This design was run with modified .lib files in place of the original ASAP7 PDK's. Gate delays, capacitances and power were changed (see the excerpt below), so these are not the results of the original ASAP7. The PDK's .lef, .gds and wire RC files are unchanged.

$ cat config.mk
export PLATFORM = asap7
export DESIGN_NAME = apuf_race_ctrl_flat
export DESIGN_NICKNAME = d
export VERILOG_FILES = /design/src/rtl/apuf_pkg.sv /design/src/rtl/apuf_race_ctrl_if.sv /design/src/rtl/apuf_sync2.sv /design/src/rtl/apuf_race_ctrl.sv /design/src/flat_wrapper.sv
export SDC_FILE = /design/constraint.sdc
export NUM_CORES = 1
export LEC_CHECK = 0
export BC_NLDM_LIB_FILES = /design/modified/asap7sc7p5t_AO_RVT_FF_nldm_211120.lib /design/modified/asap7sc7p5t_INVBUF_RVT_FF_nldm_220122.lib /design/modified/asap7sc7p5t_OA_RVT_FF_nldm_211120.lib /design/modified/asap7sc7p5t_SIMPLE_RVT_FF_nldm_211120.lib /design/modified/asap7sc7p5t_SEQ_RVT_FF_nldm_220123.lib
export BUFFER_PORTS_ARGS = -buffer_cell BUFx3_ASAP7_75t_R
export CAP_MARGIN = 20
export CORE_MARGIN = 2.5
export CORE_UTILIZATION = 50
export CORNER = BC
export DETAILED_ROUTE_END_ITERATION = 16
export GPL_ROUTABILITY_DRIVEN = 0
export PLACE_DENSITY = 0.77
export SLEW_MARGIN = 20
export SYNTH_ARGS = -nofsm -noshare
export SYNTH_HDL_FRONTEND = slang
export SYNTH_HIERARCHICAL = 1
export SYNTH_MINIMUM_KEEP_SIZE = 0
export SYNTH_SLANG_ARGS = --single-unit
$ cat constraint.sdc
# times in ps, capacitances in fF
create_clock -name clk -period 332 [get_ports clk]
set_clock_uncertainty 15 [all_clocks]
set_input_delay 49.8 -clock clk [delete_from_list [all_inputs] [get_ports clk]]
set_output_delay 49.8 -clock clk [all_outputs]
set_load 1 [all_outputs]
$ cat src/rtl/apuf_pkg.sv
// Shared definitions for the arbiter-PUF race controller: FSM encoding,
// parameter defaults and a constant-safe clog2 helper.
package apuf_pkg;

   typedef enum logic [2:0] {
      S_IDLE   = 3'd0,
      S_LOAD   = 3'd1,
      S_ARM    = 3'd2,
      S_FIRE   = 3'd3,
      S_SAMPLE = 3'd4,
      S_DONE   = 3'd5
   } state_t;

   localparam int DEF_N_STAGES   = 64;
   localparam int DEF_SETTLE_CYC = 8;
   localparam int DEF_N_REPEAT   = 15;
   localparam int DEF_CNT_W      = 8;

   // Number of bits needed to encode value-1; clog2(1) is 0.
   function automatic int clog2(input int value);
      int r;
      int v;
      r = 0;
      v = value - 1;
      while (v > 0) begin
         r = r + 1;
         v = v >> 1;
      end
      return r;
   endfunction

endpackage

$ cat src/rtl/apuf_race_ctrl_if.sv
// Request/response side of the race controller. The soft_resp member and the
// CNT_W parameter exist only when APUF_SOFT_RESP_EN is defined.
interface apuf_race_ctrl_if #(
   parameter int N_STAGES = 64
`ifdef APUF_SOFT_RESP_EN
   , parameter int CNT_W  = 8
`endif
);

   // Handshake: start is a request that is only honoured while busy is low;
   // the accept edge is the first clock edge with start=1 and busy=0. The
   // result is marked by a single-cycle valid pulse, coincident with busy
   // falling; resp stays valid until the next pulse.
   logic                start;
   logic [N_STAGES-1:0] chal_in;
   logic                busy;
   logic                resp;
   logic                valid;
`ifdef APUF_SOFT_RESP_EN
   logic [CNT_W-1:0]    soft_resp;
`endif

`ifdef APUF_SOFT_RESP_EN
   modport master (output start, chal_in, input busy, resp, valid, soft_resp);
   modport slave  (input start, chal_in, output busy, resp, valid, soft_resp);
`else
   modport master (output start, chal_in, input busy, resp, valid);
   modport slave  (input start, chal_in, output busy, resp, valid);
`endif

endinterface

$ cat src/rtl/apuf_sync2.sv
// Two-flop synchroniser bringing the asynchronous arbiter output into clk.
module apuf_sync2 (
   input  logic clk,
   input  logic rst,
   input  logic d,
   output logic q
);

   (* ASYNC_REG = "TRUE" *) logic meta;
   (* ASYNC_REG = "TRUE" *) logic sync;

   always_ff @(posedge clk) begin
      if (rst) begin
         meta <= 1'b0;
         sync <= 1'b0;
      end else begin
         meta <= d;
         sync <= meta;
      end
   end

   assign q = sync;

endmodule

$ cat src/rtl/apuf_race_ctrl.sv
// Launch/sample controller for one arbiter-PUF chain: runs N_REPEAT races per
// challenge and majority-votes them. Optional soft_resp under APUF_SOFT_RESP_EN.
module apuf_race_ctrl
   import apuf_pkg::*;
#(
   parameter int N_STAGES   = DEF_N_STAGES,
   parameter int SETTLE_CYC = DEF_SETTLE_CYC,
   parameter int N_REPEAT   = DEF_N_REPEAT,
   parameter int CNT_W      = DEF_CNT_W
) (
   input  logic                clk,
   input  logic                rst,
   apuf_race_ctrl_if.slave     bus,
   output logic [N_STAGES-1:0] chal_o,
   output logic                launch,
   input  logic                arb_q,
   output state_t              fsm_state
);

   if (N_REPEAT < 1 || N_REPEAT > 255 || (N_REPEAT % 2) == 0) begin : g_bad_repeat
      $error("apuf_race_ctrl: N_REPEAT must be odd and within 1..255");
   end
   if (SETTLE_CYC < 2 || SETTLE_CYC > 255) begin : g_bad_settle
      $error("apuf_race_ctrl: SETTLE_CYC must be within 2..255");
   end
   if (CNT_W < clog2(N_REPEAT + 1)) begin : g_bad_cnt_w
      $error("apuf_race_ctrl: CNT_W too narrow for N_REPEAT");
   end

   // FIRE lasts SETTLE_CYC+2 cycles, so the phase timer needs 9 bits at 255.
   localparam logic [8:0]       ARM_LAST  = 9'(SETTLE_CYC - 1);
   localparam logic [8:0]       FIRE_LAST = 9'(SETTLE_CYC + 1);
   localparam logic [CNT_W-1:0] REP_LAST  = CNT_W'(N_REPEAT - 1);
   localparam logic [CNT_W-1:0] HALF      = CNT_W'(N_REPEAT / 2);

   state_t              state;
   logic [8:0]          timer;
   logic [CNT_W-1:0]    rep;
   logic [CNT_W-1:0]    ones;
   logic                arb_s;
   logic                busy_r;
   logic                resp_r;
   logic                valid_r;
`ifdef APUF_SOFT_RESP_EN
   logic [CNT_W-1:0]    soft_r;
`endif

   apuf_sync2 u_sync (
      .clk (clk),
      .rst (rst),
      .d   (arb_q),
      .q   (arb_s)
   );

   always_ff @(posedge clk) begin
      if (rst) begin
         state   <= S_IDLE;
         timer   <= '0;
         rep     <= '0;
         ones    <= '0;
         chal_o  <= '0;
         launch  <= 1'b0;
         busy_r  <= 1'b0;
         resp_r  <= 1'b0;
         valid_r <= 1'b0;
`ifdef APUF_SOFT_RESP_EN
         soft_r  <= '0;
`endif
      end else begin
         valid_r <= 1'b0;
         case (state)
            S_IDLE: begin
               if (bus.start) begin
                  chal_o <= bus.chal_in;
                  busy_r <= 1'b1;
                  state  <= S_LOAD;
               end
            end
            S_LOAD: begin
               rep   <= '0;
               ones  <= '0;
               timer <= '0;
               state <= S_ARM;
            end
            S_ARM: begin
               if (timer == ARM_LAST) begin
                  timer  <= '0;
                  launch <= 1'b1;
                  state  <= S_FIRE;
               end else begin
                  timer <= timer + 9'd1;
               end
            end
            S_FIRE: begin
               if (timer == FIRE_LAST) begin
                  timer <= '0;
                  state <= S_SAMPLE;
               end else begin
                  timer <= timer + 9'd1;
               end
            end
            S_SAMPLE: begin
               // launch was high through this cycle; drop it on the way out.
               ones   <= ones + {{(CNT_W-1){1'b0}}, arb_s};
               rep    <= rep + {{(CNT_W-1){1'b0}}, 1'b1};
               launch <= 1'b0;
               state  <= (rep == REP_LAST) ? S_DONE : S_ARM;
            end
            S_DONE: begin
               resp_r  <= (ones > HALF);
               valid_r <= 1'b1;
               busy_r  <= 1'b0;
               launch  <= 1'b0;
`ifdef APUF_SOFT_RESP_EN
               soft_r  <= ones;
`endif
               state   <= S_IDLE;
            end
            default: state <= S_IDLE;
         endcase
      end
   end

   assign bus.busy  = busy_r;
   assign bus.resp  = resp_r;
   assign bus.valid = valid_r;
`ifdef APUF_SOFT_RESP_EN
   assign bus.soft_resp = soft_r;
`endif
   assign fsm_state = state;

endmodule

$ cat src/flat_wrapper.sv
// flat-port wrapper written by rule: the top's interface ports become plain ports
module apuf_race_ctrl_flat import apuf_pkg::*;
#(
   parameter int N_STAGES   = DEF_N_STAGES,
   parameter int SETTLE_CYC = DEF_SETTLE_CYC,
   parameter int N_REPEAT   = DEF_N_REPEAT,
   parameter int CNT_W      = DEF_CNT_W
)
  (clk, rst, chal_o, launch, arb_q, fsm_state, bus_start, bus_chal_in, bus_busy, bus_resp, bus_valid);
  apuf_race_ctrl_if #(.N_STAGES(N_STAGES)) bus_i ();
  input  logic clk;
  input  logic rst;
  output logic [N_STAGES-1:0] chal_o;
  output logic launch;
  input  logic arb_q;
  output state_t fsm_state;
  input wire logic [$bits(bus_i.start)-1:0] bus_start;
  input wire logic [$bits(bus_i.chal_in)-1:0] bus_chal_in;
  output wire logic [$bits(bus_i.busy)-1:0] bus_busy;
  output wire logic [$bits(bus_i.resp)-1:0] bus_resp;
  output wire logic [$bits(bus_i.valid)-1:0] bus_valid;
  assign bus_i.start = bus_start;
  assign bus_i.chal_in = bus_chal_in;
  assign bus_busy = bus_i.busy;
  assign bus_resp = bus_i.resp;
  assign bus_valid = bus_i.valid;
  apuf_race_ctrl #(.N_STAGES(N_STAGES), .SETTLE_CYC(SETTLE_CYC), .N_REPEAT(N_REPEAT), .CNT_W(CNT_W)) u_core (.clk(clk), .rst(rst), .bus(bus_i), .chal_o(chal_o), .launch(launch), .arb_q(arb_q), .fsm_state(fsm_state));
endmodule
$ cat asap7_excerpts/config.mk
# From asap7/config.mk (excerpt)
# The design's config.mk overrides what is set with ?=.
export DONT_USE_CELLS          = *x1p*_ASAP7* *xp*_ASAP7*
export DONT_USE_CELLS          += SDF* ICG*
export PLACE_DENSITY ?= 0.60
export MIN_ROUTING_LAYER       ?= M2
export MIN_CLK_ROUTING_LAYER   ?= M4
export MAX_ROUTING_LAYER       ?= M7
$ cat asap7_excerpts/tech.lef
# From asap7/lef/asap7_tech_1x_201209.lef (excerpt)
LAYER M2
  TYPE ROUTING ;
  DIRECTION HORIZONTAL ;
  WIDTH 0.018 ;
  PITCH 0.045 0.036 ;
END M2
LAYER M3
  TYPE ROUTING ;
  DIRECTION VERTICAL ;
  PITCH 0.036 ;
  WIDTH 0.018 ;
END M3
LAYER M4
  TYPE ROUTING ;
  DIRECTION HORIZONTAL ;
  PITCH 0.048 ;
  WIDTH 0.024 ;
END M4
LAYER M5
  TYPE ROUTING ;
  DIRECTION VERTICAL ;
  PITCH 0.048 ;
  WIDTH 0.024 ;
END M5
LAYER M6
  TYPE ROUTING ;
  DIRECTION HORIZONTAL ;
  PITCH 0.064 ;
  WIDTH 0.032 ;
END M6
LAYER M7
  TYPE ROUTING ;
  DIRECTION VERTICAL ;
  PITCH 0.064 ;
  WIDTH 0.032 ;
  TYPE ROUTING ;
  DIRECTION VERTICAL ;
END M7
# From asap7/lef/asap7sc7p5t_28_R_1x_220121a.lef (excerpt)
SITE asap7sc7p5t
  CLASS CORE ;
  SIZE 0.054 BY 0.270 ;
END asap7sc7p5t
$ cat asap7_excerpts/setRC.tcl
# From asap7/setRC.tcl (excerpt)
# Resistance in kohm and capacitance in fF, per um of wire. Final timing uses extracted values instead.
set_layer_rc -layer M2 -resistance 4.62311E-02 -capacitance 1.84542E-01
set_layer_rc -layer M3 -resistance 3.63251E-02 -capacitance 1.53955E-01
set_layer_rc -layer M4 -resistance 2.03083E-02 -capacitance 1.89434E-01
set_layer_rc -layer M5 -resistance 1.93005E-02 -capacitance 1.71593E-01
set_layer_rc -layer M6 -resistance 1.18619E-02 -capacitance 1.76146E-01
set_layer_rc -layer M7 -resistance 1.25311E-02 -capacitance 1.47030E-01
set_wire_rc -signal -resistance 3.23151E-02 -capacitance 1.73323E-01
set_wire_rc -clock -resistance 5.13971E-02 -capacitance 1.44549E-01
$ cat asap7_excerpts/modified/cells.lib
/* modified .lib (not the original values) */
/* Excerpt of the modified library that the flow read. It holds, for a selection of cell families,
   the type with the most instances after synthesis (run 1). It also covers part of the worst setup
   path after synthesis (run 1). Some of that path's arcs have their delay table, with only the
   index points near the path's slews and loads. Further tables are examples, with their first few
   index points only. All files have the units and conditions of the first. Everything else is left
   out. */
/* /design/modified/asap7sc7p5t_AO_RVT_FF_nldm_211120.lib (modified) */
library (asap7sc7p5t_AO_RVT_FF_nldm_211120) {
  delay_model : table_lookup;
  capacitive_load_unit (1,ff);
  leakage_power_unit : "1pW";
  time_unit : "1ps";
  voltage_unit : "1V";
  nom_voltage : 0.77;
  lu_table_template (delay_template_7x7_x1) {
    variable_1 : input_net_transition;
    variable_2 : total_output_net_capacitance;
  }
  power_lut_template (power_template_7x7_x1) {
    variable_1 : input_transition_time;
    variable_2 : total_output_net_capacitance;
  }
  cell (AO21x1_ASAP7_75t_R) {
    area : 0.08748;
    leakage_power () {
      value : 111.541;
    }
    pin (Y) {
      direction : output;
      function : "(A1 * A2) + (B)";
      timing () {
        related_pin : "A1";
        timing_sense : positive_unate;
        timing_type : combinational;
        cell_rise (delay_template_7x7_x1) {
          index_1 ("5, 10, 20");
          index_2 ("0.72, 1.44");
          values ( \
            "9.59829, 11.369", \
            "10.2817, 12.0553", \
            "11.4133, 13.2193" \
          );
        }
      }
      internal_power () {
        related_pin : "B";
        when : "(!A1 * !A2)";
        rise_power (power_template_7x7_x1) {
          index_1 ("5, 10");
          index_2 ("0.72, 1.44, 2.88");
          values ( \
            "0.0984048, 0.103034, 0.107049", \
            "0.0936798, 0.0974892, 0.101645" \
          );
        }
      }
    }
    pin (A1) {
      direction : input;
      capacitance : 0.818411;
    }
    pin (A2) {
      direction : input;
      capacitance : 0.837108;
    }
    pin (B) {
      direction : input;
      capacitance : 0.837491;
    }
  }
}
/* /design/modified/asap7sc7p5t_INVBUF_RVT_FF_nldm_220122.lib (modified) */
library (asap7sc7p5t_INVBUF_RVT_FF_nldm_211120) {
  lu_table_template (delay_template_7x7_x1) {
    variable_1 : input_net_transition;
    variable_2 : total_output_net_capacitance;
  }
  cell (BUFx2_ASAP7_75t_R) {
    area : 0.0729;
    leakage_power () {
      value : 129.598;
    }
    pin (Y) {
      direction : output;
      function : "A";
      timing () {
        related_pin : "A";
        timing_sense : positive_unate;
        timing_type : combinational;
        cell_rise (delay_template_7x7_x1) {
          index_1 ("5, 10");
          index_2 ("1.44, 2.88");
          values ( \
            "11.5497, 13.6312", \
            "12.9375, 15.0137" \
          );
        }
      }
    }
    pin (A) {
      direction : input;
      capacitance : 0.605894;
    }
  }
  cell (INVx1_ASAP7_75t_R) {
    area : 0.04374;
    leakage_power () {
      value : 43.7057;
    }
    pin (Y) {
      direction : output;
      function : "!A";
      timing () {
        related_pin : "A";
        timing_sense : negative_unate;
        timing_type : combinational;
        cell_rise (delay_template_7x7_x1) {
          index_1 ("10, 20");
          index_2 ("0.72, 1.44, 2.88");
          values ( \
            "6.01789, 7.98289, 11.4553", \
            "7.90457, 10.5147, 14.6276" \
          );
        }
      }
    }
    pin (A) {
      direction : input;
      capacitance : 0.923017;
    }
  }
}
/* /design/modified/asap7sc7p5t_OA_RVT_FF_nldm_211120.lib (modified) */
library (asap7sc7p5t_OA_RVT_FF_nldm_211120) {
  lu_table_template (delay_template_7x7_x1) {
    variable_1 : input_net_transition;
    variable_2 : total_output_net_capacitance;
  }
  power_lut_template (power_template_7x7_x1) {
    variable_1 : input_transition_time;
    variable_2 : total_output_net_capacitance;
  }
  cell (OA211x2_ASAP7_75t_R) {
    area : 0.11664;
    leakage_power () {
      value : 132.943;
    }
    pin (Y) {
      direction : output;
      function : "(A1 * B * C) + (A2 * B * C)";
      internal_power () {
        related_pin : "C";
        when : "(!A1 * A2 * B)";
        rise_power (power_template_7x7_x1) {
          index_1 ("5, 10");
          index_2 ("1.44, 2.88, 5.76");
          values ( \
            "0.164472, 0.168772, 0.17539", \
            "0.162947, 0.167101, 0.173776" \
          );
        }
      }
    }
    pin (A1) {
      direction : input;
      capacitance : 0.535754;
    }
    pin (A2) {
      direction : input;
      capacitance : 0.564715;
    }
    pin (B) {
      direction : input;
      capacitance : 0.432647;
    }
    pin (C) {
      direction : input;
      capacitance : 0.442788;
    }
  }
  cell (OA21x2_ASAP7_75t_R) {
    area : 0.10206;
    pin (Y) {
      direction : output;
      function : "(A1 * B) + (A2 * B)";
      timing () {
        related_pin : "A2";
        timing_sense : positive_unate;
        timing_type : combinational;
        cell_rise (delay_template_7x7_x1) {
          index_1 ("5, 10, 20");
          index_2 ("1.44, 2.88");
          values ( \
            "16.5836, 19.3515", \
            "18.0859, 20.8534", \
            "21.0575, 23.8178" \
          );
        }
      }
    }
    pin (A1) {
      direction : input;
      capacitance : 0.612173;
    }
    pin (A2) {
      direction : input;
      capacitance : 0.642005;
    }
    pin (B) {
      direction : input;
      capacitance : 0.629958;
    }
  }
}
/* /design/modified/asap7sc7p5t_SIMPLE_RVT_FF_nldm_211120.lib (modified) */
library (asap7sc7p5t_SIMPLE_RVT_FF_nldm_250407) {
  lu_table_template (delay_template_7x7) {
    variable_1 : input_net_transition;
    variable_2 : total_output_net_capacitance;
  }
  cell (AND2x2_ASAP7_75t_R) {
    area : 0.08748;
    cell_leakage_power : 145.309;
    leakage_power () {
      value : 145.309;
    }
    pin (Y) {
      direction : output;
      function : "(A * B)";
      timing () {
        related_pin : "A";
        timing_sense : positive_unate;
        timing_type : combinational;
        cell_rise (delay_template_7x7) {
          index_1 ("5, 10, 20");
          index_2 ("1.44, 2.88");
          values ( \
            "11.1414, 13.0492", \
            "11.8851, 13.791", \
            "13.2123, 15.1283" \
          );
        }
      }
    }
    pin (A) {
      direction : input;
      capacitance : 0.63339;
    }
    pin (B) {
      direction : input;
      capacitance : 0.646252;
    }
  }
  cell (NAND2x1_ASAP7_75t_R) {
    area : 0.08748;
    cell_leakage_power : 104.423;
    leakage_power () {
      value : 104.423;
    }
    pin (Y) {
      direction : output;
      function : "(!A) + (!B)";
      timing () {
        related_pin : "A";
        timing_sense : negative_unate;
        timing_type : combinational;
        cell_rise (delay_template_7x7) {
          index_1 ("5, 10, 20");
          index_2 ("0.72, 1.44, 2.88");
          values ( \
            "5.9713, 7.51304, 10.51", \
            "7.23336, 8.78431, 11.8016", \
            "9.46661, 11.312, 14.4483" \
          );
        }
      }
    }
    pin (A) {
      direction : input;
      capacitance : 1.00345;
    }
    pin (B) {
      direction : input;
      capacitance : 1.00491;
    }
  }
  cell (NOR2x1_ASAP7_75t_R) {
    area : 0.08748;
    cell_leakage_power : 55.5062;
    leakage_power () {
      value : 55.5062;
    }
    pin (Y) {
      direction : output;
      function : "(!A * !B)";
      timing () {
        related_pin : "A";
        timing_sense : negative_unate;
        timing_type : combinational;
        cell_rise (delay_template_7x7) {
          index_1 ("5, 10, 20");
          index_2 ("0.72, 1.44, 2.88");
          values ( \
            "6.0407, 7.72253, 11.012", \
            "7.12574, 8.86125, 12.1671", \
            "8.52362, 10.5928, 14.2662" \
          );
        }
      }
    }
    pin (A) {
      direction : input;
      capacitance : 1.5579;
    }
    pin (B) {
      direction : input;
      capacitance : 1.57899;
    }
  }
  cell (OR3x1_ASAP7_75t_R) {
    area : 0.08748;
    cell_leakage_power : 99.7452;
    leakage_power () {
      value : 99.7452;
    }
    pin (Y) {
      direction : output;
      function : "(A) + (B) + (C)";
    }
    pin (A) {
      direction : input;
      capacitance : 0.784434;
    }
    pin (B) {
      direction : input;
      capacitance : 0.735824;
    }
    pin (C) {
      direction : input;
      capacitance : 0.775522;
    }
  }
  cell (OR3x2_ASAP7_75t_R) {
    area : 0.10206;
    pin (Y) {
      direction : output;
      function : "(A) + (B) + (C)";
      timing () {
        related_pin : "A";
        timing_sense : positive_unate;
        timing_type : combinational;
        cell_fall (delay_template_7x7) {
          index_1 ("20, 40, 80, 160");
          index_2 ("2.88, 5.76, 11.52");
          values ( \
            "32.3862, 37.5328, 46.1697", \
            "38.4181, 43.581, 52.2217", \
            "47.178, 52.51, 61.3568", \
            "60.3481, 65.8666, 74.7532" \
          );
        }
      }
      timing () {
        related_pin : "C";
        timing_sense : positive_unate;
        timing_type : combinational;
        cell_fall (delay_template_7x7) {
          index_1 ("5, 10, 20");
          index_2 ("1.44, 2.88, 5.76");
          values ( \
            "26.6267, 29.8137, 34.9538", \
            "27.6028, 30.784, 35.9228", \
            "29.4551, 32.632, 37.7784" \
          );
        }
      }
    }
    pin (A) {
      direction : input;
      capacitance : 0.785485;
    }
    pin (B) {
      direction : input;
      capacitance : 0.735761;
    }
    pin (C) {
      direction : input;
      capacitance : 0.77209;
    }
  }
  cell (OR5x1_ASAP7_75t_R) {
    area : 0.11664;
    pin (Y) {
      direction : output;
      function : "(A) + (B) + (C) + (D) + (E)";
      timing () {
        related_pin : "E";
        timing_sense : positive_unate;
        timing_type : combinational;
        cell_fall (delay_template_7x7) {
          index_1 ("20, 40");
          index_2 ("0.72, 1.44");
          values ( \
            "36.8401, 40.2951", \
            "39.4318, 42.9029" \
          );
        }
      }
    }
    pin (A) {
      direction : input;
      capacitance : 0.680808;
    }
    pin (B) {
      direction : input;
      capacitance : 0.626974;
    }
    pin (C) {
      direction : input;
      capacitance : 0.624569;
    }
    pin (D) {
      direction : input;
      capacitance : 0.625056;
    }
    pin (E) {
      direction : input;
      capacitance : 0.673979;
    }
  }
  cell (XNOR2x2_ASAP7_75t_R) {
    area : 0.16038;
    cell_leakage_power : 152.821;
    leakage_power () {
      value : 152.821;
    }
    pin (Y) {
      direction : output;
      function : "(A * B) + (!A * !B)";
      timing () {
        related_pin : "A";
        timing_sense : non_unate;
        timing_type : combinational;
        cell_rise (delay_template_7x7) {
          index_1 ("5, 10");
          index_2 ("1.44, 2.88");
          values ( \
            "13.8927, 15.4118", \
            "14.6668, 16.1895" \
          );
        }
      }
    }
    pin (A) {
      direction : input;
      capacitance : 1.36362;
    }
    pin (B) {
      direction : input;
      capacitance : 1.27807;
    }
  }
}
/* /design/modified/asap7sc7p5t_SEQ_RVT_FF_nldm_220123.lib (modified) */
library (asap7sc7p5t_SEQ_RVT_FF_nldm_220123) {
  lu_table_template (delay_template_7x7) {
    variable_1 : input_net_transition;
    variable_2 : total_output_net_capacitance;
  }
  power_lut_template (passive_power_template_7x1) {
    variable_1 : input_transition_time;
  }
  cell (DFFHQNx1_ASAP7_75t_R) {
    area : 0.2916;
    leakage_power () {
      value : 146.177;
    }
    pin (QN) {
      direction : output;
      function : "IQN";
      timing () {
        related_pin : "CLK";
        timing_sense : non_unate;
        timing_type : rising_edge;
        cell_fall (delay_template_7x7) {
          index_1 ("5, 10");
          index_2 ("1.44, 2.88, 5.76");
          values ( \
            "42.231, 49.0473, 59.5021", \
            "44.0342, 50.8521, 61.3057" \
          );
        }
      }
    }
    pin (CLK) {
      direction : input;
      capacitance : 0.495909;
      internal_power () {
        when : "(!D * !QN)";
        fall_power (passive_power_template_7x1) {
          index_1 ("5, 10");
          values ( \
            "0.569352, 0.564756" \
          );
        }
      }
    }
    pin (D) {
      direction : input;
      capacitance : 0.590282;
    }
    ff (IQN,IQNN) {
      clocked_on : "CLK";
      next_state : "!D";
    }
  }
}
Results with the modified .lib:
# ---- The excerpt's cells in the synthesized netlist (run 1)
# cell_type count area_um2
set synth_cells_by_type {}
lappend synth_cells_by_type {DFFHQNx1 98 28.577}
lappend synth_cells_by_type {INVx1 89 3.893}
lappend synth_cells_by_type {AO21x1 76 6.648}
lappend synth_cells_by_type {OA211x2 71 8.281}
lappend synth_cells_by_type {BUFx2 36 2.624}
lappend synth_cells_by_type {NAND2x1 17 1.487}
lappend synth_cells_by_type {OR3x1 17 1.487}
lappend synth_cells_by_type {OA21x2 13 1.327}
lappend synth_cells_by_type {NOR2x1 12 1.050}
lappend synth_cells_by_type {AND2x2 9 0.787}
lappend synth_cells_by_type {OR3x2 2 0.204}
lappend synth_cells_by_type {XNOR2x2 1 0.160}
lappend synth_cells_by_type {OR5x1 1 0.117}
lappend synth_cells_by_type {{other types (21)} 64 7.159}
lappend synth_cells_by_type {{all cells} 506 63.802}

# ---- Worst setup path after synthesis (run 1), arc by arc
# OpenSTA, ideal clock, no wires.
dict set report synth_launch {
  path_kind {reg-to-reg}
  launch_clk_at_ps 0.0
}
# cell_type arc edge_in_out in_slew_ps fanout load_fF cell_delay_ps out_arrival_ps
set synth_path_arcs {}
lappend synth_path_arcs {DFFHQNx1 {CLK to QN} {rise to fall} 0.0 6 5.01 55.0 55.0}
lappend synth_path_arcs {OR3x2 {A to Y} {fall to fall} 41.0 5 4.06 40.8 95.7}
lappend synth_path_arcs {OR3x2 {C to Y} {fall to fall} 19.0 6 5.16 36.5 132.2}
lappend synth_path_arcs {OR5x1 {E to Y} {fall to fall} 21.9 1 0.92 38.1 170.3}
lappend synth_path_arcs {INVx1 {A to Y} {fall to rise} 13.9 1 0.64 6.5 176.8}
lappend synth_path_arcs {OA21x2 {A2 to Y} {rise to rise} 7.4 1 0.59 15.7 192.5}
dict set report synth_path_end {
  arrival_time_ps 192.5
  required_ps 299.2
  slack_ps 106.7
}

Results with the modified .lib:
==> metrics.txt, run 1 <==
# TYPE chip_impl_metric gauge
chip_impl_info{name="outcome",value="complete, no violations"} 1
chip_impl_metric{name="std_cell_rows",unit=""} 41
chip_impl_metric{name="die-area",unit="sq um"} 265.6
chip_impl_metric{name="cp_data_required_time",unit="ps"} 359
chip_impl_metric{name="timing_max_transition_violations_final",unit=""} 0
chip_impl_metric{name="finalSetupViolCount",unit=""} 0
chip_impl_metric{name="hold_viol_final",unit=""} 0
chip_impl_metric{name="grt_use_total",unit="%"} 7.030
chip_impl_metric{name="yosysWarningCount",unit=""} 34
chip_impl_metric{name="final.min_clock_period",unit="ps"} 244.9
chip_impl_metric{name="number_of_nets_in_the_layout",unit=""} 688
chip_impl_metric{name="buffers_added_on_ports",unit=""} 138
chip_impl_metric{name="synthesized_instance_count",unit=""} 506
chip_impl_metric{name="floorplan.core_area",unit="sq um"} 124.3
chip_impl_metric{name="avg_inst_size_synth",unit="sq um"} 0.1261
chip_impl_metric{name="overflow",unit=""} 0
chip_impl_metric{name="number_of_different_library_cells_in_the_post_synthesis_netlist",unit=""} 34
chip_impl_metric{name="detail_route.vias_per_cell",unit=""} 6.945
chip_impl_metric{name="postSynthNetCount",unit=""} 574
chip_impl_info{name="layout_commonest_cell",value="BUFx3"} 1
chip_impl_metric{name="power_per_cell_area",unit="nW/um^2"} 19440
chip_impl_metric{name="ctsLongestPathBuffers",unit=""} 2
chip_impl_metric{name="fin_setup_tns",unit="ps"} 0
chip_impl_metric{name="initial_core_util",unit="%"} 51.31
chip_impl_metric{name="firstDrtPassIters",unit=""} 4
chip_impl_metric{name="wire_length_on_m4",unit="um"} 197
chip_impl_metric{name="drt.antenna.violating_nets",unit=""} 0
chip_impl_metric{name="postLayoutCoreUtil",unit="%"} 62.55
chip_impl_metric{name="area_delta_synth_final",unit="%"} 21.89
chip_impl_metric{name="mappedNetlistArea",unit="sq um"} 63.80
chip_impl_metric{name="die_width",unit="um"} 16.30
chip_impl_metric{name="dp_cells",unit=""} 690
chip_impl_info{name="worst-setup-path-type",value="flop to flop"} 1
chip_impl_info{name="mostFrequentLayoutCells",value="BUFx3 (142), DFFHQNx1 (98), INVx1 (89)"} 1
chip_impl_metric{name="post_dp_cell_area",unit="sq um"} 75.61
chip_impl_metric{name="wl_per_cell",unit="um"} 2.240
chip_impl_metric{name="routed-via-count",unit=""} 4910
chip_impl_metric{name="maxSlewHeadroom",unit="%"} 59.35
chip_impl_metric{name="m3_length",unit="um"} 697
chip_impl_metric{name="leakage",unit="nW"} 60.39
chip_impl_metric{name="initialDrtViolationCount",unit=""} 168
chip_impl_metric{name="stdcell_count",unit=""} 707
chip_impl_info{name="worst_hold_path_type",value="primary input to flop"} 1
chip_impl_metric{name="wirelength",unit="um"} 1584
chip_impl_metric{name="cts_num_sinks",unit=""} 98
chip_impl_info{name="critical_path.startpoint_type",value="flop"} 1
chip_impl_metric{name="grt_pass1_wl",unit="um"} 2395
chip_impl_metric{name="critical_path_arrival",unit="ps"} 272
chip_impl_info{name="cp-end-kind",value="flop"} 1
chip_impl_metric{name="sequential_element_share_of_the_synthesized_area",unit="%"} 44.79
chip_impl_metric{name="vdd_ir_drop_max",unit="mV"} 9.936
chip_impl_info{name="cts_tree",value="built"} 1
chip_impl_info{name="rsz0062_at_grt",value="false"} 1
chip_impl_metric{name="num_antenna_cells",unit=""} 0
chip_impl_metric{name="fp.dieH",unit="um"} 16.30
chip_impl_metric{name="clk-insertion-delay-late",unit="ps"} 44
chip_impl_metric{name="final_instance_area",unit="sq um"} 77.77
chip_impl_metric{name="grt_pass1_vias",unit=""} 4542
chip_impl_metric{name="overall_power_after_layout",unit="W"} 0.001512
chip_impl_metric{name="clk_pin_slew",unit="ps"} 19
chip_impl_metric{name="detailedPlacementHpwl",unit="um"} 1176
chip_impl_metric{name="critical_path.max_fanout",unit=""} 65
chip_impl_metric{name="drv_cap",unit=""} 0
chip_impl_metric{name="maximum_level_of_the_cts_h_tree",unit=""} 3
chip_impl_metric{name="clock.fmax",unit="GHz"} 4.083
chip_impl_metric{name="drt_m2_wl",unit="um"} 591
chip_impl_metric{name="synth.ff_latch_count",unit=""} 98
chip_impl_metric{name="post_route_cells_drive_above_1_share",unit="%"} 43.04
chip_impl_metric{name="pin_count_of_the_biggest_net_entering_global_routing",unit=""} 80
chip_impl_metric{name="numCtsBuffers",unit=""} 9
chip_impl_metric{name="tightest_slew",unit="ps"} 130.1
chip_impl_metric{name="detail_route.drc_violations",unit=""} 0
chip_impl_metric{name="num_io_pins",unit=""} 139
chip_impl_info{name="cts_root_buffer",value="BUFx4"} 1
chip_impl_metric{name="post_route_clock_period_utilization",unit="%"} 73.77
-- registers in the layout, summed over array words and instances (netlist names) --
signal              count
u_core/u_sync/q         1
u_core/rep              8
u_core/fsm_state        3
u_core/chal_o          64
u_core/launch           1
u_core/ones             8
u_core/u_sync/meta      1
u_core/bus.busy         1
u_core/bus.resp         1
u_core/timer            9
u_core/bus.valid        1
-- Yosys cell counts --
cell | instances | area share [%]
DFFHQNx1 | 98 | 45
INVx1 | 89 | 6.1
AO21x1 | 76 | 10
OA211x2 | 71 | 13
BUFx2 | 36 | 4.1
NAND2x1 | 17 | 2.3
OR3x1 | 17 | 2.3
OA21x2 | 13 | 2.1
NOR2x1 | 12 | 1.6
AOI21x1 | 10 | 1.8
AND2x2 | 9 | 1.2
AND3x1 | 9 | 1.2
OAI21x1 | 8 | 1.5
OR4x1 | 6 | 0.96
AND5x1 | 4 | 0.73
AND4x1 | 3 | 0.48
AOI211x1 | 3 | 0.82
BUFx3 | 3 | 0.41
OR2x2 | 3 | 0.41
AO32x1 | 2 | 0.37
INVx2 | 2 | 0.18
OR3x2 | 2 | 0.32
OR4x2 | 2 | 0.37
AND2x4 | 1 | 0.23
AO21x2 | 1 | 0.16
BUFx4f | 1 | 0.18
BUFx6f | 1 | 0.23
NAND2x2 | 1 | 0.23
NOR3x1 | 1 | 0.25
OA22x2 | 1 | 0.23
OR3x4 | 1 | 0.21
OR5x1 | 1 | 0.18
XNOR2x2 | 1 | 0.25
XOR2x2 | 1 | 0.25
-- logic make-up (layout without fill, tap and decap cells) --
family                    count (synthesis)  count (layout)  synth area share, %
AOI/OAI and AO/OA                       185             185                30.35
xor gates and xnor gates                  2               2               0.5027
and+or+nand+nor                          89              89                13.14
DFF                                      98              98                44.79
buffers and inverters                   132             251                11.22
-- worst paths after layout --
path                            slack (ps)                        endpoint                              from  cells after the start
worst max-delay path                    87  u_core/chal_o[42]$_SDFFE_PP0P_  u_core/fsm_state[0]$_SDFFE_PP0P_                      4
worst min-delay path                     6   u_core/u_sync/meta$_SDFF_PP0_                             arb_q                      3
worst max register to register          87  u_core/chal_o[42]$_SDFFE_PP0P_  u_core/fsm_state[0]$_SDFFE_PP0P_                      4
worst min register to register          25      u_core/u_sync/q$_SDFF_PP0_     u_core/u_sync/meta$_SDFF_PP0_                      1
-- per-stage QoR --
step | hold slack (ps) | setup WS [ps]
floorplan | 23.34 | 106.7
global placement | 24.25 | 97.42
detailed placement | 24.58 | 95.18
CTS | 4.188 | 97.94
global route | 2.223 | 90.61
finish | 5.978 | 87.08
-- cell type report --
type                    instances  area [sq um]
fillers                       663         46.57
clock buffers                  14         1.954
flip-flops and latches         98         28.58
clock inverters                 2        0.1312
well taps                      82         2.391
multi-input cells             276         28.07
inverters                      91         4.010
repair buffers                144         12.64
-- worst max-delay path: stages (launching register included) --
cell	delay, ps
DFFHQNx1	83
AND3x1	27
NAND2x1	5
BUFx3	32
OA211x2	49
-- repair_timing --
| action | CTS | global route |
|---|---|---|
| hold buffers | 1 | 0 |
| gates resized for setup | 0 | 0 |
| setup endpoints to repair | 0 | 0 |
| setup buffers | 0 | 0 |
| hold endpoints to repair | 1 | 0 |
-- report_power, final --
| group | switching (W) | leakage [nW] | internal (W) | total [W] |
|---|---|---|---|---|
| registers | 0.0000554 | 15.5 | 0.000476 | 0.000531 |
| clock network | 0.000146 | 2.56 | 0.000137 | 0.000283 |
| logic | 0.000382 | 42.4 | 0.000315 | 0.000697 |
| total | 0.000583 | 60.4 | 0.000928 | 0.00151 |
-- routing by layer --
metal,vias to the layer above,part of all wire [%],global-route usage [%]
M3,333,44,12.87
M5,0,6.2,2.865
M1,1948,-,-
M4,82,12,3.750
M7,-,0,0
M6,0,0,0
M2,2547,37,15.12
Power figures use the tool's default switching activity.
==> inputs of run 2 (changes only) <==
- ABC_AREA: default -> 1
- clock period: 332 -> 250 ps (I/O delays scaled with it)
Results with the modified .lib:
==> metrics.txt, run 2 <==
# TYPE chip_impl_metric gauge
chip_impl_info{name="outcome",value="complete, no violations"} 1
chip_impl_metric{name="detailedPlacementHpwl",unit="um"} 1176
chip_impl_metric{name="stdcell_count",unit=""} 809
chip_impl_metric{name="cp_data_required_time",unit="ps"} 269
chip_impl_metric{name="area_delta_synth_final",unit="%"} 27.82
chip_impl_metric{name="wirelength",unit="um"} 1581
chip_impl_info{name="cp-end-kind",value="flop"} 1
chip_impl_metric{name="power_per_cell_area",unit="nW/um^2"} 22400
chip_impl_metric{name="wire_length_on_m4",unit="um"} 135
chip_impl_metric{name="clock.fmax",unit="GHz"} 4.928
chip_impl_info{name="min_delay_worst_endpoint",value="u_core/launch$_SDFFE_PP0P_"} 1
chip_impl_metric{name="finalSetupViolCount",unit=""} 0
chip_impl_metric{name="floorplan.core_area",unit="sq um"} 130.4
chip_impl_metric{name="vdd_ir_drop_max",unit="mV"} 7.113
chip_impl_metric{name="post_route_cells_drive_above_1_share",unit="%"} 46.07
chip_impl_metric{name="overall_power_after_layout",unit="W"} 0.001920
chip_impl_metric{name="critical_path.max_fanout",unit=""} 55
chip_impl_metric{name="r2r_setup_slack",unit="ps"} 47
chip_impl_metric{name="grt_use_total",unit="%"} 6.779
chip_impl_metric{name="postSynthNetCount",unit=""} 590
chip_impl_info{name="synth_flop_cell",value="DFFHQNx1"} 1
chip_impl_metric{name="post-synth-top-area-fraction",unit="%"} 42.60
chip_impl_metric{name="yosysWarningCount",unit=""} 34
chip_impl_metric{name="grt_pass1_vias",unit=""} 4709
chip_impl_metric{name="tightest_slew",unit="ps"} 110.5
chip_impl_metric{name="ctsLongestPathBuffers",unit=""} 2
chip_impl_info{name="critical_path.startpoint_type",value="flop"} 1
chip_impl_metric{name="critical_path_arrival",unit="ps"} 222
chip_impl_metric{name="hold_viol_final",unit=""} 0
chip_impl_info{name="post_synth_most_frequent_cells",value="NAND2x1 (103), DFFHQNx1 (98), INVx1 (98)"} 1
chip_impl_metric{name="die-area",unit="sq um"} 275.0
chip_impl_metric{name="post_route_clock_period_utilization",unit="%"} 81.17
chip_impl_info{name="cts_tree",value="built"} 1
chip_impl_metric{name="leakage",unit="nW"} 69.40
chip_impl_info{name="cp_cell_sequence",value="AND3x2 -> NAND2x2 -> BUFx6f -> NAND2x1 -> OA211x2"} 1
chip_impl_metric{name="ys_async_sr_fraction",unit="%"} 0
chip_impl_metric{name="critical_path_buf_inv_count",unit=""} 1
chip_impl_info{name="worst_hold_path_type",value="primary input to flop"} 1
chip_impl_metric{name="final.hold.worst_slack",unit="ps"} 2.721
chip_impl_info{name="min-delay-start",value="rst"} 1
chip_impl_metric{name="clk-insertion-delay-late",unit="ps"} 43
chip_impl_metric{name="critical-path-max-stage-delay",unit="ps"} 65
chip_impl_info{name="layout_commonest_cell",value="BUFx3"} 1
chip_impl_metric{name="ctsResizeCount",unit=""} 0
chip_impl_metric{name="drt_m2_wl",unit="um"} 673
chip_impl_metric{name="maxSlewHeadroom",unit="%"} 65.46
chip_impl_metric{name="largest_register_ffs",unit=""} 64
chip_impl_metric{name="sequential_element_share_of_the_synthesized_area",unit="%"} 42.60
chip_impl_metric{name="cts_num_sinks",unit=""} 98
chip_impl_metric{name="initialDrtViolationCount",unit=""} 184
chip_impl_metric{name="dp_cells",unit=""} 725
chip_impl_metric{name="num_io_pins",unit=""} 139
chip_impl_metric{name="r2r.worst_path.cells",unit=""} 5
chip_impl_info{name="worst_path_dominant_cell_family",value="flip-flops"} 1
chip_impl_metric{name="overflow",unit=""} 0
chip_impl_metric{name="die_width",unit="um"} 16.58
chip_impl_info{name="most_frequent_cell_after_synthesis",value="NAND2x1"} 1
chip_impl_info{name="worst-setup-path-type",value="flop to flop"} 1
chip_impl_metric{name="m3_length",unit="um"} 665
chip_impl_metric{name="detail_route.vias_per_cell",unit=""} 6.235
chip_impl_info{name="slowest_cell_on_the_critical_path",value="DFFHQNx1"} 1
chip_impl_info{name="synth_area_leader_cell",value="DFFHQNx1"} 1
chip_impl_metric{name="initial_core_util",unit="%"} 51.43
chip_impl_info{name="reg2reg_to",value="u_core/chal_o[33]$_SDFFE_PP0P_"} 1
chip_impl_metric{name="drv_cap",unit=""} 0
chip_impl_metric{name="pin_count_of_the_biggest_net_entering_global_routing",unit=""} 72
chip_impl_metric{name="grt_pass1_wl",unit="um"} 2439
chip_impl_metric{name="avg_inst_size_synth",unit="sq um"} 0.1285
chip_impl_metric{name="wl_per_cell",unit="um"} 1.954
chip_impl_metric{name="buffers_added_on_ports",unit=""} 138
chip_impl_metric{name="synthesized_instance_count",unit=""} 522
chip_impl_metric{name="std_cell_rows",unit=""} 42
chip_impl_info{name="rr_startpoint",value="u_core/fsm_state[0]$_SDFFE_PP0P_"} 1
chip_impl_metric{name="mappedNetlistArea",unit="sq um"} 67.08
chip_impl_metric{name="detail_route.drc_violations",unit=""} 0
chip_impl_info{name="reg.largest.list",value="u_core/chal_o: 64 flops, u_core/timer: 9 flops"} 1
chip_impl_metric{name="final.min_clock_period",unit="ps"} 202.9
chip_impl_metric{name="clk_pin_slew",unit="ps"} 18
chip_impl_metric{name="number_of_different_library_cells_in_the_post_synthesis_netlist",unit=""} 31
chip_impl_info{name="mostFrequentLayoutCells",value="BUFx3 (145), NAND2x1 (103), INVx1 (98), DFFHQNx1 (98), BUFx2 (70)"} 1
chip_impl_metric{name="num_antenna_cells",unit=""} 0
chip_impl_metric{name="number_of_nets_in_the_layout",unit=""} 788
chip_impl_metric{name="routed-via-count",unit=""} 5044
chip_impl_info{name="post_synth_main_area_contributors",value="DFFHQNx1 (43%), NAND2x1 (13%), OA211x2 (11%)"} 1
chip_impl_metric{name="firstDrtPassIters",unit=""} 4
chip_impl_metric{name="fin_setup_tns",unit="ps"} 0
chip_impl_metric{name="drt.antenna.violating_nets",unit=""} 0
chip_impl_metric{name="worstHoldPathCells",unit=""} 3
chip_impl_info{name="top_register",value="u_core/chal_o"} 1
chip_impl_metric{name="timing_max_transition_violations_final",unit=""} 0
chip_impl_info{name="rsz0062_at_grt",value="false"} 1
chip_impl_info{name="cts_root_buffer",value="BUFx4"} 1
chip_impl_info{name="top_layer",value="M5"} 1
chip_impl_metric{name="maximum_level_of_the_cts_h_tree",unit=""} 3
chip_impl_metric{name="fp.dieH",unit="um"} 16.58
chip_impl_metric{name="synth.ff_latch_count",unit=""} 98
chip_impl_metric{name="numCtsBuffers",unit=""} 9
==> run 2: cell count changes in the layout (fill, tap and decap cells not counted), sizes merged, moves of 6 or more <==
cell | previous run | this run
AND3 | 9 | 24
NOR2 | 12 | 19
AO21 | 77 | 17
OA211 | 71 | 64
INV | 93 | 104
NAND2 | 18 | 105
BUF | 158 | 229
NAND3 | 0 | 11
OR3 | 20 | 0
OR4 | 8 | 2
==> run 2: per-stage QoR <==
| stage | setup slack, ps | utilization (%) | cell area [sq um] |
|---|---|---|---|
| 2_1_floorplan | 64.52 | - | 67.08 |
| 3_3_place_gp | 48.48 | 60.41 | 78.79 |
| 3_5_place_dp | 46.24 | 60.41 | 78.79 |
| 4_1_cts | 50.81 | 65.74 | 85.75 |
| 5_1_grt | 42.12 | 65.74 | 85.75 |
| 6_report | 47.07 | 65.74 | 85.75 |
==> run 2: kinds of logic after synthesis <==
| group | after synthesis | share of synthesized area (%) |
|---|---|---|
| AND/OR/NAND/NOR | 179 | 25.43 |
| buffers and inverters | 130 | 12.30 |
| AO/OA/AOI/OAI | 112 | 18.95 |
| flip-flops | 98 | 42.60 |
| XOR/XNOR | 3 | 0.7172 |
==> run 2: what timing repair did <==
action	in CTS	in global routing
endpoints found under the hold margin	71	0
hold buffers	68	0
setup buffers	0	0
==> run 2: layout make-up <==
class | instances | area, sq um
Clock inverter | 2 | 0.1458
Fill cell | 634 | 44.69
Multi-Input combinational cell | 294 | 30.25
Clock buffer | 14 | 1.852
Tap cell | 84 | 2.449
Sequential cell | 98 | 28.58
Timing Repair Buffer | 215 | 17.93
Inverter | 102 | 4.534
==> run 2: worst reg2reg max path, delay by kind of cell, from the launching register on <==
family                 cells  stage delay [ps]
AOI/OAI and AO/OA          1               23
buffers and inverters      1               21
DFF                        1               65
and+or+nand+nor            3               71
==> run 2: worst max-delay path by stage <==
stage                     cells after the start                        startpoint                        endpoint
after global placement                        6  u_core/fsm_state[0]$_SDFFE_PP0P_     u_core/ones[3]$_SDFFE_PP0P_
final                                         5  u_core/fsm_state[0]$_SDFFE_PP0P_  u_core/chal_o[33]$_SDFFE_PP0P_
after CTS                                     2  u_core/fsm_state[0]$_SDFFE_PP0P_                    fsm_state[0]
after global routing                          5  u_core/fsm_state[0]$_SDFFE_PP0P_  u_core/chal_o[53]$_SDFFE_PP0P_
after detailed placement                      6  u_core/fsm_state[0]$_SDFFE_PP0P_     u_core/ones[3]$_SDFFE_PP0P_
after floorplan                               6  u_core/fsm_state[0]$_SDFFE_PP0P_     u_core/ones[3]$_SDFFE_PP0P_
==> run 2: routing by layer <==
| layer | GRT usage [%] | vias to the layer above |
|---|---|---|
| M7 | 0 | - |
| M6 | 0 | 0 |
| M5 | 3.254 | 0 |
| M4 | 2.642 | 79 |
| M3 | 11.84 | 288 |
| M2 | 15.54 | 2607 |
| M1 | - | 2070 |
==> run 2: where the power goes <==
group          switching [W]  internal [W]
Sequential          0.000101      0.000625
Clock               0.000193      0.000171
Combinational       0.000442      0.000387
==> inputs of run 3 (changes only) <==
- clock period: 250 -> 187 ps (I/O delays scaled with it)
Results with the modified .lib:
==> metrics.txt, run 3 (synthesized netlist as in run 2, its figures left out) <==
# TYPE chip_impl_metric gauge
chip_impl_info{name="outcome",value="complete, no violations"} 1
chip_impl_metric{name="drt_m2_wl",unit="um"} 674
chip_impl_metric{name="grt_pass1_vias",unit=""} 5280
chip_impl_metric{name="detail_route.vias_per_cell",unit=""} 6.135
chip_impl_metric{name="drt.antenna.violating_nets",unit=""} 0
chip_impl_metric{name="timing_max_transition_violations_final",unit=""} 0
chip_impl_info{name="cts_root_buffer",value="BUFx4"} 1
chip_impl_metric{name="vdd_ir_drop_max",unit="mV"} 10.73
chip_impl_metric{name="pin_count_of_the_biggest_net_entering_global_routing",unit=""} 62
chip_impl_metric{name="wl_per_cell",unit="um"} 1.910
chip_impl_metric{name="initial_core_util",unit="%"} 51.43
chip_impl_metric{name="floorplan.core_area",unit="sq um"} 130.4
chip_impl_metric{name="firstDrtPassIters",unit=""} 4
chip_impl_metric{name="clock.fmax",unit="GHz"} 5.423
chip_impl_metric{name="maxSlewHeadroom",unit="%"} 64.56
chip_impl_metric{name="area_delta_synth_final",unit="%"} 38.23
chip_impl_info{name="layout_commonest_cell",value="BUFx3"} 1
chip_impl_metric{name="layout.filler_cells",unit=""} 590
chip_impl_metric{name="maximum_level_of_the_cts_h_tree",unit=""} 3
chip_impl_metric{name="overflow",unit=""} 0
chip_impl_info{name="cts_tree",value="built"} 1
chip_impl_info{name="rr_startpoint",value="u_core/fsm_state[2]$_SDFFE_PP0P_"} 1
chip_impl_metric{name="clk_pin_slew",unit="ps"} 18
chip_impl_metric{name="die-area",unit="sq um"} 275.0
chip_impl_metric{name="post_route_clock_period_utilization",unit="%"} 98.60
chip_impl_metric{name="m3_length",unit="um"} 788
chip_impl_metric{name="r2r_setup_slack",unit="ps"} 3
chip_impl_metric{name="number_of_nets_in_the_layout",unit=""} 876
chip_impl_metric{name="routed-via-count",unit=""} 5497
chip_impl_info{name="rsz0062_at_grt",value="true"} 1
chip_impl_info{name="min-delay-start",value="rst"} 1
chip_impl_metric{name="stdcell_count",unit=""} 896
chip_impl_metric{name="detailedPlacementHpwl",unit="um"} 1198
chip_impl_metric{name="std_cell_rows",unit=""} 42
chip_impl_info{name="cp-end-kind",value="flop"} 1
chip_impl_metric{name="overall_power_after_layout",unit="W"} 0.002650
chip_impl_metric{name="initialDrtViolationCount",unit=""} 100
chip_impl_metric{name="final.min_clock_period",unit="ps"} 184.4
chip_impl_metric{name="dp_cells",unit=""} 741
chip_impl_metric{name="worstHoldPathCells",unit=""} 4
chip_impl_metric{name="leakage",unit="nW"} 78.30
chip_impl_metric{name="grt_use_total",unit="%"} 7.473
chip_impl_metric{name="clk-insertion-delay-late",unit="ps"} 44
chip_impl_info{name="reg2reg_to",value="u_core/chal_o[26]$_SDFFE_PP0P_"} 1
chip_impl_metric{name="fin_setup_tns",unit="ps"} 0
chip_impl_metric{name="tightest_slew",unit="ps"} 113.4
chip_impl_metric{name="largest_register_ffs",unit=""} 64
chip_impl_info{name="critical_path.startpoint_type",value="flop"} 1
chip_impl_metric{name="finalSetupViolCount",unit=""} 0
chip_impl_metric{name="num_antenna_cells",unit=""} 0
chip_impl_metric{name="ctsLongestPathBuffers",unit=""} 2
chip_impl_metric{name="grt_pass1_wl",unit="um"} 2676
chip_impl_metric{name="wirelength",unit="um"} 1711
chip_impl_metric{name="buffers_added_on_ports",unit=""} 138
chip_impl_metric{name="numCtsBuffers",unit=""} 9
chip_impl_metric{name="wire_length_on_m4",unit="um"} 165
chip_impl_metric{name="critical_path_arrival",unit="ps"} 204
chip_impl_info{name="top_register",value="u_core/chal_o"} 1
chip_impl_info{name="mostFrequentLayoutCells",value="BUFx3 (160), BUFx2 (134), NAND2x1 (102)"} 1
chip_impl_metric{name="r2r.worst_path.cells",unit=""} 6
chip_impl_info{name="reg.largest.list",value="u_core/chal_o: 64 flops, u_core/timer: 9 flops"} 1
chip_impl_info{name="worst_hold_path_type",value="primary input to flop"} 1
chip_impl_metric{name="power_per_cell_area",unit="nW/um^2"} 28580
chip_impl_metric{name="num_io_pins",unit=""} 139
chip_impl_info{name="worst-setup-path-type",value="flop to flop"} 1
chip_impl_metric{name="cts_num_sinks",unit=""} 98
chip_impl_metric{name="post_route_cells_drive_above_1_share",unit="%"} 52.34
chip_impl_metric{name="drv_cap",unit=""} 0
chip_impl_info{name="min_delay_worst_endpoint",value="u_core/launch$_SDFFE_PP0P_"} 1
chip_impl_metric{name="critical_path.max_fanout",unit=""} 26
chip_impl_metric{name="hold_viol_final",unit=""} 0
chip_impl_metric{name="fp.dieH",unit="um"} 16.58
chip_impl_metric{name="die_width",unit="um"} 16.58
chip_impl_metric{name="detail_route.drc_violations",unit=""} 0
chip_impl_metric{name="cp_data_required_time",unit="ps"} 207
run 3: routing by layer:
metal | up-vias | share of wire (%) | track usage, %
M7 | - | 0 | 0
M4 | 85 | 9.6 | 3.190
M1 | 2245 | - | -
M6 | 0 | 0 | 0
M3 | 346 | 46 | 14.37
M2 | 2821 | 39 | 15.98
M5 | 0 | 4.9 | 2.864
run 3: layout make-up:
| cell class | instances | area (sq um) | share of cell area [%] |
|---|---|---|---|
| clock buffer | 12 | 1.560 | 1.682 |
| clock inverter | 3 | 0.2041 | 0.2201 |
| inverter | 102 | 4.564 | 4.921 |
| multi-input combinational | 294 | 30.31 | 32.69 |
| sequential | 98 | 28.59 | 30.83 |
| tap | 84 | 2.449 | 2.642 |
| timing repair buffer | 303 | 25.05 | 27.01 |
run 3: repair_timing:
item,in CTS,in global routing
endpoints found under the setup margin,3,37
setup buffers,4,2
resized for setup,2,7
hold endpoints to repair,71,0
pin swaps,0,1
hold buffers,134,0
run 3: how the worst max path moves through the flow:
| stage | from | to | depth (start not counted) |
|---|---|---|---|
| after floorplan | u_core/fsm_state[0]$_SDFFE_PP0P_ | u_core/ones[3]$_SDFFE_PP0P_ | 6 |
| after global placement | u_core/fsm_state[1]$_SDFFE_PP0P_ | u_core/timer[7]$_SDFFE_PP0P_ | 7 |
| after detailed placement | u_core/fsm_state[1]$_SDFFE_PP0P_ | u_core/timer[1]$_SDFFE_PP0P_ | 7 |
| after CTS | u_core/fsm_state[0]$_SDFFE_PP0P_ | fsm_state[0] | 4 |
| after global routing | u_core/fsm_state[0]$_SDFFE_PP0P_ | fsm_state[0] | 4 |
| final | u_core/fsm_state[2]$_SDFFE_PP0P_ | u_core/chal_o[26]$_SDFFE_PP0P_ | 6 |
run 3: report_power, final:
| part | internal [W] | switching, W |
|---|---|---|
| sequential | 0.000837 | 0.000126 |
| clock | 0.000197 | 0.000258 |
| combinational | 0.000591 | 0.000641 |
run 3: stage by stage:
| step | setup WS [ps] | cell area (sq um) | hold WS, ps | util, % |
|---|---|---|---|---|
| final | 2.617 | 92.73 | 2.948 | 71.09 |
| after global routing | -3.402 | 92.73 | 0.4502 | 71.09 |
| after global placement | 0.1457 | 80.42 | 20.26 | 61.66 |
| after CTS | 0.4795 | 92.35 | 1.686 | 70.80 |
| after floorplan | 1.525 | 67.08 | 6.061 | - |
| after detailed placement | -3.724 | 80.42 | 20.22 | 61.66 |
run 3: worst max-delay path, stage by stage, from the launching register on:
cell,delay (ps)
DFFHQNx1,53
BUFx3,16
AND3x2,17
NAND2x2,14
BUFx6f,24
NAND2x1,9
OA211x2,22
